<file path="config.mk">
export PLATFORM = asap7
export DESIGN_NAME = move_sequencer
export DESIGN_NICKNAME = d
export VERILOG_FILES = /design/src/rtl/move_sequencer.sv
export SDC_FILE = /design/constraint.sdc
export NUM_CORES = 1
export LEC_CHECK = 0
export BUFFER_PORTS_ARGS = -buffer_cell BUFx2_ASAP7_75t_R
export CAP_MARGIN = 20
export CORE_ASPECT_RATIO = 1.1
export CORE_MARGIN = 2.5
export CORE_UTILIZATION = 30
export CORNER = TC
export DETAILED_ROUTE_END_ITERATION = 10
export GPL_ROUTABILITY_DRIVEN = 1
export GPL_TIMING_DRIVEN = 0
export PLACE_DENSITY = 0.55
export SETUP_SLACK_MARGIN = 20.0
export SYNTH_ARGS = -nofsm -noshare
export SYNTH_HDL_FRONTEND = slang
export SYNTH_SLANG_ARGS = --single-unit
</file>
<file path="constraint.sdc">
# times in ps, capacitances in fF
create_clock -name clock -period 399 [get_ports clock]
set_clock_uncertainty 5 [all_clocks]
set_input_delay 0 -clock clock [delete_from_list [all_inputs] [get_ports clock]]
set_output_delay 0 -clock clock [all_outputs]
set_load 1 [all_outputs]
</file>
<file path="src/rtl/move_sequencer.sv">
// Queues cube face moves and issues them one at a time to the per-face stepper
// drivers: start pulse, wait for the driver's done handshake, settle, repeat.
//
// state     | meaning
// IDLE      | waiting for go with a non-empty queue
// ISSUE     | start pulse out, head entry popped
// WAIT_ACK  | waiting for the selected driver to drop done
// WAIT_DONE | waiting for the selected driver to raise done
// SETTLE    | counting down the gap before the next move

module move_sequencer #(
   parameter int DEPTH             = 32,
   parameter int STEPS_PER_QUARTER = 50,
   parameter int NUM_MOTORS        = 6,
   parameter int SETTLE_CYCLES     = 1000
) (
   input  logic                    clock,
   input  logic                    reset,
   input  logic                    move_valid,
   input  logic [4:0]              move_data,
   output logic                    move_ready,
   input  logic                    go,
   output logic                    busy,
   output logic [NUM_MOTORS-1:0]   motor_start,
   output logic [7:0]              motor_steps,
   output logic [NUM_MOTORS-1:0]   motor_dir,
   input  logic [NUM_MOTORS-1:0]   motor_done,
   output logic                    seq_done,
   output logic                    error,
   output logic [$clog2(DEPTH):0]  count
);

   localparam int AW = $clog2(DEPTH);
   localparam int CW = AW + 1;
   localparam int SW = $clog2(SETTLE_CYCLES + 1);
   localparam logic [CW-1:0] FULL_COUNT    = CW'(DEPTH);
   localparam logic [SW-1:0] SETTLE_LOAD   = SW'(SETTLE_CYCLES);
   localparam logic [7:0]    STEPS_QUARTER = 8'(STEPS_PER_QUARTER);
   localparam logic [7:0]    STEPS_HALF    = 8'(2 * STEPS_PER_QUARTER);

   typedef enum logic [2:0] {
      IDLE,
      ISSUE,
      WAIT_ACK,
      WAIT_DONE,
      SETTLE
   } state_t;

   state_t                state_q, state_d;
   logic [4:0]            mem_q [DEPTH];
   logic [AW-1:0]         wr_ptr_q, wr_ptr_d;
   logic [AW-1:0]         rd_ptr_q, rd_ptr_d;
   logic [CW-1:0]         count_q, count_d;
   logic [SW-1:0]         settle_q, settle_d;
   logic [2:0]            cur_face_q, cur_face_d;
   logic [NUM_MOTORS-1:0] start_q, start_d;
   logic [NUM_MOTORS-1:0] dir_q, dir_d;
   logic [7:0]            steps_q, steps_d;
   logic                  busy_q, busy_d;
   logic                  seq_done_q, seq_done_d;
   logic                  error_q, error_d;
   logic                  push, bad_face, wr_en, pop, issue;
   logic [4:0]            head;

   assign head       = mem_q[rd_ptr_q];
   assign move_ready = (count_q != FULL_COUNT);

   always_comb begin
      state_d    = state_q;
      wr_ptr_d   = wr_ptr_q;
      rd_ptr_d   = rd_ptr_q;
      count_d    = count_q;
      settle_d   = settle_q;
      cur_face_d = cur_face_q;
      start_d    = '0;
      dir_d      = dir_q;
      steps_d    = steps_q;
      seq_done_d = 1'b0;
      error_d    = error_q;
      issue      = 1'b0;

      // Out-of-range faces complete the handshake but never reach the queue.
      push     = move_valid && move_ready;
      bad_face = (32'(move_data[4:2]) >= NUM_MOTORS);
      wr_en    = push && !bad_face;
      pop      = (state_q == ISSUE);

      if (push && bad_face) error_d = 1'b1;
      if (wr_en) wr_ptr_d = wr_ptr_q + AW'(1);
      if (pop) rd_ptr_d = rd_ptr_q + AW'(1);
      case ({wr_en, pop})
         2'b10:   count_d = count_q + CW'(1);
         2'b01:   count_d = count_q - CW'(1);
         default: count_d = count_q;
      endcase

      case (state_q)
         IDLE: begin
            if (go && count_q != '0) issue = 1'b1;
         end
         ISSUE: state_d = WAIT_ACK;
         WAIT_ACK: begin
            if (!motor_done[cur_face_q]) state_d = WAIT_DONE;
         end
         WAIT_DONE: begin
            if (motor_done[cur_face_q]) begin
               settle_d = SETTLE_LOAD;
               state_d  = SETTLE;
            end
         end
         SETTLE: begin
            settle_d = settle_q - SW'(1);
            if (settle_q == SW'(1)) begin
               if (count_q != '0) begin
                  issue = 1'b1;
               end else begin
                  state_d    = IDLE;
                  seq_done_d = 1'b1;
               end
            end
         end
         default: state_d = IDLE;
      endcase

      // Outputs are loaded on the way into ISSUE so they are valid during it.
      if (issue) begin
         state_d             = ISSUE;
         cur_face_d          = head[4:2];
         start_d             = NUM_MOTORS'(1) << head[4:2];
         dir_d[head[4:2]]    = head[1];
         steps_d             = head[0] ? STEPS_HALF : STEPS_QUARTER;
      end

      busy_d = (state_d != IDLE);
   end

   always_ff @(posedge clock or posedge reset) begin
      if (reset) begin
         state_q    <= IDLE;
         wr_ptr_q   <= '0;
         rd_ptr_q   <= '0;
         count_q    <= '0;
         settle_q   <= '0;
         cur_face_q <= '0;
         start_q    <= '0;
         dir_q      <= '0;
         steps_q    <= '0;
         busy_q     <= 1'b0;
         seq_done_q <= 1'b0;
         error_q    <= 1'b0;
      end else begin
         state_q    <= state_d;
         wr_ptr_q   <= wr_ptr_d;
         rd_ptr_q   <= rd_ptr_d;
         count_q    <= count_d;
         settle_q   <= settle_d;
         cur_face_q <= cur_face_d;
         start_q    <= start_d;
         dir_q      <= dir_d;
         steps_q    <= steps_d;
         busy_q     <= busy_d;
         seq_done_q <= seq_done_d;
         error_q    <= error_d;
      end
   end

   always_ff @(posedge clock) begin
      if (wr_en) mem_q[wr_ptr_q] <= move_data;
   end

   assign motor_start = start_q;
   assign motor_steps = steps_q;
   assign motor_dir   = dir_q;
   assign busy        = busy_q;
   assign seq_done    = seq_done_q;
   assign error       = error_q;
   assign count       = count_q;

endmodule

</file>
==> metrics.csv, run 1 <==
metric,value,unit
status,"finished, final reports clean",
CTS tree,built,
post-synth top area cell,DFFHQNx1,
area of the multi-input gates,71.6,um^2
drt drc,0,
Overall Power,3.56,mW
Fin. Hold Viols,0,
most frequent cells in the layout,"NAND2x1, OA21x2, DFFHQNx1",
largest net degree at the start of global routing,28,
Initial DRC Count,231,
crit-path cells,BUFx12 > BUFx12f > BUFx12f > NAND2x1 > OA211x2 > OR4x1 > AO221x2 > OR4x1 > AND2x2 > AO21x1,
maxcap violations,0,
Leak,146,nW
"antenna viol nets, final",0,
Avg WL per Cell,2.56,um
WL M3,1820,um
Reg2Reg Launch Point,rd_ptr_q[0],
Die H,28.4,um
"FF+latch count, synth",210,
total gr overflow,0,
crit path max-delay cell type,DFFASRHQNx1,
maximum VDD drop,0.00669,V
# fillers,2287,
ys async rst share,0.238,
routed wl M4,293,um
Netlist Area Pre-Place,149,um^2
Cells after Synth,1135,
CTS buffer count,14,
filler-free cell count of the finished design,1474,
ys flop type,DFFHQNx1,
final hold slack,3.84,ps
final max-slew violation count,0,
post-route cell area,172,um^2
# rows,85,
"Net count, final",1312,
Slew @ Worst Pin,91.1,ps
Setup WS pre-CTS,-59.2,ps
PnR worst setup slack,6.11,ps
Pwr Density,20800,mW/mm^2
via total after detailed routing,10600,
final setup vio count,0,
Worst Setup Path Type,reg2reg,
Sw Pwr,1.23,mW
Tmin final,393,ps
Hold WC Path Type,in2reg,
Hold Crit Endpoint,mem_q[31][2],
"top cells by area, synth","DFFHQNx1, NAND2x1, DFFASRHQNx1",
Max Fclk,2550,MHz
Die ar.,744,um^2
Clock transition at path regs,16,ps
Avg Vias per Cell,7.18,
first-pass GRT wire length,5560,um
Layout Area Growth over Synthesis,15.5,%
Hold Path Stages,5,
post-synth top area share,0.314,
Cell variety after synth,36,
Mean Syn Cell Area,0.131,um^2
# clock sinks,210,
I/O pin cnt,45,
Comb pwr share,0.493,
die extent in x,26.2,um
Seq pwr share,0.365,
Clock Latency Late Sink,83,ps
Final HPWL DP,2600,um
CTS Root Cell,BUFx8,
CTS Buffer Depth,3,
slew margin rel.,0.715,
post-place instance area,160,um^2
"commonest non-fill, non-tap cell in the layout",NAND2x1,
highest fanout seen on the critical path,8,
Placed Cells incl. Taps,1399,
I/O Buffers,41,
core area,486,um^2
GRT Util Overall,0.0590,
share of cells above drive strength 1,0.392,
Crit path arrival time,459,ps
initial core utilization,0.306,
period utilization,0.985,
r2r worst-path depth,10,
"Seq/Total Area, Yosys",0.441,
hold_sp,move_data[2],
Clk pwr share,0.142,
vias in the first global route,9222,
worst reg-to-reg setup slack,6,ps
Total Routed Length,3770,um
Worst setup EP type,flop,
DRT M2 WL,1600,um
YS warnings,1,
unrepaired setup endpoints after global routing,true,
Worst setup SP type,flop,
"Req. time, crit path",465,ps
depth of the CTS H-tree,1,
Reg area,65.6,um^2
crit-path max cell delay,58,ps
drt first pass iters,3,
P_int,2.33,mW
switching portion of total power,0.346,
worst r2r dst,motor_dir[2],
n_diodes,0,
RePlAce Congestion,0.554,
-- how the worst max path moves through the flow --
stage                start            to  cells after the start
6_report       rd_ptr_q[0]  motor_dir[2]                     10
5_1_grt        rd_ptr_q[0]  motor_dir[2]                     10
4_1_cts        rd_ptr_q[0]  motor_dir[3]                     10
3_5_place_dp   rd_ptr_q[2]  motor_dir[4]                      9
3_3_place_gp   rd_ptr_q[2]  motor_dir[4]                      9
2_1_floorplan     count[2]  mem_q[31][4]                     11
-- synth_stat cells, drive strengths merged (17+ instances only) --
master / n
BUF: 80
DFFHQN: 160
AND2: 27
OR3: 33
OA21: 169
AO21: 79
OA211: 68
AND3: 19
INV: 120
NAND2: 228
DFFASRHQN: 50
XNOR2: 20
NOR2: 21
OR4: 17
-- logic make-up (layout without fill, tap and decap cells) --
logic type	after synthesis	count (layout)	share of synthesized area
buf+inv	200	318	0.0806
fa+ha+maj	1	1	0.00137
other cells	2	53	0.000588
compound gates	339	339	0.237
xor+xnor	20	20	0.0216
simple gates	363	363	0.217
flops	210	210	0.441
-- through the flow --
step | util | setup TNS, ps
finish | 0.354 | 0
global route | 0.354 | -0.746
CTS | 0.352 | 0
detailed placement | 0.328 | -837
global placement | 0.327 | -849
floorplan | - | 0
-- cell type report --
cell class | instances | share of cell area
buffer | 80 | 0.0488
inverter | 120 | 0.0317
sequential | 210 | 0.382
clock buffer | 22 | 0.0315
clock inverter | 2 | 0.000849
multi-input combinational | 723 | 0.417
timing repair buffer | 94 | 0.0458
tie | 53 | 0.0135
tap | 170 | 0.0289
-- worst max-delay path, delay by kind of cell, from the launching register on --
| family | cells | cell delay (ps) |
|---|---|---|
| buf+inv | 3 | 73 |
| flops | 1 | 58 |
| simple gates | 4 | 130 |
| compound gates | 3 | 104 |
-- metal layers --
metal,up-vias,global-route usage,share of wire
M7,-,0,0
M6,0,0,0
M5,0,0.00673,0.014
M4,48,0.0133,0.078
M3,506,0.122,0.48
M2,6011,0.143,0.43
M1,4019,-,-
-- power groups by stage --
stage	Clock, mW	Sequential [mW]	Combinational, mW
after floorplan	0	1.31	1.34
after global placement	0	1.33	1.58
after detailed placement	0	1.33	1.59
after CTS	0.515	1.30	1.74
after global routing	0.533	1.32	1.82
final	0.508	1.30	1.76
-- registers in the layout, summed over array words and instances, names as in the netlist, 5 cells and up --
name         flops
wr_ptr_q         5
rd_ptr_q         5
motor_dir        6
settle_q        10
motor_start      6
count            6
mem_q          160
-- what timing repair did --
action / in CTS / in global routing
hold buffers: 31 / 0
endpoints found under the setup margin: 153 / 35
setup buffers: 13 / 5
cloned: 2 / 0
pin swaps: 8 / 7
resized for setup: 61 / 9
endpoints found under the hold margin: 198 / 0
Note: power is estimated with default switching activity, not from simulation.
==> run 2, diff against run 1 <==
--- a/config.mk
+++ b/config.mk
@@ -9,12 +9,13 @@
 export CAP_MARGIN = 20
 export CORE_ASPECT_RATIO = 1.1
 export CORE_MARGIN = 2.5
-export CORE_UTILIZATION = 30
+export CORE_UTILIZATION = 50
 export CORNER = TC
+export CTS_BUF_LIST = BUFx16f_ASAP7_75t_R
 export DETAILED_ROUTE_END_ITERATION = 10
 export GPL_ROUTABILITY_DRIVEN = 1
 export GPL_TIMING_DRIVEN = 0
-export PLACE_DENSITY = 0.55
+export PLACE_DENSITY = 0.77
 export SETUP_SLACK_MARGIN = 20.0
 export SYNTH_ARGS = -nofsm -noshare
 export SYNTH_HDL_FRONTEND = slang
==> constraint.sdc (replaced) <==
# times in ps, capacitances in fF
create_clock -name clock -period 399 [get_ports clock]
set_clock_uncertainty 5 [all_clocks]
set_input_delay 39.9 -clock clock [delete_from_list [all_inputs] [get_ports clock]]
set_output_delay 39.9 -clock clock [all_outputs]
set_load 1 [all_outputs]
==> run 2 against run 1 <==
- count of clock-buffer cells in the layout fell by 9
- register-to-register slack about the same
- clock power is 9.6% lower
- sequential share of layout area increased by 1.3 points
- sequential cell count unchanged
- worst hold slack got worse by 2.4 ps
- critical path depth down 1
==> metrics.csv, run 2 (synthesized netlist as in run 1, its figures left out) <==
metric,value,unit,change
status,"finished, final reports clean",,
# fillers,1517,,-34%
Avg WL per Cell,2.34,um,-8.5%
total gr overflow,0,,unchanged
final core occ,0.570,,+0.216
n_diodes,0,,unchanged
Slew @ Worst Pin,123,ps,+31.7 ps
core area,292,um^2,-40%
worst reg-to-reg setup slack,6,ps,about the same
Initial DRC Count,207,,-10%
highest fanout seen on the critical path,10,,+2
Clock Latency Late Sink,70,ps,-13 ps
Leak,140,nW,-4.5%
Hold WC Path Type,in2reg,,
drt first pass iters,4,,+1
initial core utilization,0.510,,+0.204
Max Fclk,2550,MHz,about the same
period utilization,0.984,,about the same
Worst setup SP type,flop,,
I/O pin cnt,45,,unchanged
Crit. Startpoint,rd_ptr_q[2],,
# rows,66,,-22%
Worst Setup Path Type,reg2reg,,
"Net count, final",1277,,-2.7%
max reg flops,160,,unchanged
Die ar.,495,um^2,-33%
# clock sinks,210,,unchanged
slew margin rel.,0.616,,-0.0992
r2r worst-path depth,9,,-1
maxcap violations,0,,unchanged
Fin. Hold Viols,0,,unchanged
CTS Buffer Depth,3,,unchanged
Crit path arrival time,449,ps,-10 ps
drt drc,0,,unchanged
biggest regs,"mem_q (160), settle_q (10)",,
worst r2r dst,motor_dir[4],,
most frequent cells in the layout,"NAND2x1, OA21x2, DFFHQNx1",,
vias in the first global route,9171,,-0.55%
Avg Vias per Cell,7.36,,+2.5%
Reg2Reg Launch Point,rd_ptr_q[2],,
Worst setup EP type,flop,,
largest net degree at the start of global routing,27,,-3.6%
depth of the CTS H-tree,1,,unchanged
first-pass GRT wire length,4970,um,-11%
unrepaired setup endpoints after global routing,true,,
via total after detailed routing,10300,,-2.7%
Total Routed Length,3270,um,-13%
"Req. time, crit path",455,ps,-10 ps
share of cells above drive strength 1,0.371,,-0.0204
GRT Util Overall,0.0775,,+0.0185
I/O Buffers,41,,unchanged
CTS Root Cell,BUFx16f,,
Die H,23.1,um,-19%
Pwr Density,20700,mW/mm^2,-0.22%
maximum VDD drop,0.00848,V,+27%
final setup vio count,0,,unchanged
RePlAce Congestion,0.580,,+4.7%
Clock transition at path regs,18,ps,+2 ps
CTS buffer count,13,,-1
CTS tree,built,,
"antenna viol nets, final",0,,unchanged
final max-slew violation count,0,,unchanged
Final HPWL DP,2340,um,-10%
Layout Area Growth over Synthesis,11.6,%,
"Most flops, register",mem_q,,
Tmin final,393,ps,-0.229 ps
Overall Power,3.44,mW,-3.5%
die extent in x,21.4,um,-18%
"commonest non-fill, non-tap cell in the layout",NAND2x1,,
crit path to,motor_dir[4],,
run 2: changes by cell type in the layout (fill, tap and decap cells not counted), sizes merged:
cell / delta
BUF: -43
INV: +7
run 2: worst min path at each step:
stage                               from  slack, ps  cells past startpoint        endpoint
after floorplan             move_data[4]         46                      1     mem_q[0][4]
after global placement    motor_steps[5]         51                      1  motor_steps[5]
after detailed placement  motor_steps[5]         52                      1  motor_steps[5]
after CTS                   move_data[2]          1                      2    mem_q[31][2]
after global routing        move_data[2]          1                      2    mem_q[31][2]
final                       move_data[2]          1                      2    mem_q[31][2]
run 2: metrics by stage:
stage	cell area (um^2)	setup TNS, ps	hold WS (ps)	setup slack (ps)	instances
final	166	0	1.47	6.34	1400
after global routing	166	-2.02	1.02	-1.17	1400
after CTS	166	0	1.16	12.2	1400
after detailed placement	158	-392	52.2	-34.2	1360
after global placement	158	-353	51.3	-32.4	1359
after floorplan	151	0	45.7	21.1	1186
run 2: timing repair:
item                                    4_1_cts  5_1_grt
pin swaps                                     5        5
hold endpoints to repair                     29        0
endpoints found under the setup margin       97       27
gates resized for setup                      37        5
gates cloned                                  1        0
setup buffers                                14        0
hold buffers                                  3        0
run 2: routing by layer:
layer  track usage  up-vias  wire length (um)
M7               0        -                 0
M6               0        0                 0
M5          0.0106        0                58
M4          0.0156       54               360
M3           0.167      590              1650
M2           0.179     5707              1200
M1               -     3948                 -
run 2: worst max-delay path, stage by stage (launching register included):
cell	delay, ps
DFFASRHQNx1	68
BUFx2	46
OA211x2	50
OR3x1	31
AO33x2	48
AOI221x1	39
AND4x1	40
BUFx3	21
NOR2x1	9
AO21x2	26
run 2: layout make-up:
| class | instances | area [um^2] | area share |
|---|---|---|---|
| plain buffers | 80 | 7.81 | 0.0470 |
| clock buffers | 13 | 4.17 | 0.0251 |
| clock inverters | 9 | 0.627 | 0.00377 |
| inverters | 120 | 5.39 | 0.0325 |
| multi-input cells | 723 | 71.5 | 0.430 |
| flip-flops and latches | 210 | 65.6 | 0.395 |
| well taps | 132 | 3.85 | 0.0232 |
| tie cells | 53 | 2.32 | 0.0140 |
| repair buffers | 60 | 4.87 | 0.0293 |
run 2: report_power, final:
part           leakage, nW  internal (mW)  total, mW  switching, mW
Combinational         88.0          0.903       1.68          0.778
Clock                 7.29          0.234      0.459          0.225
Sequential            44.5           1.10       1.30          0.196
Total                  140           2.24       3.44           1.20
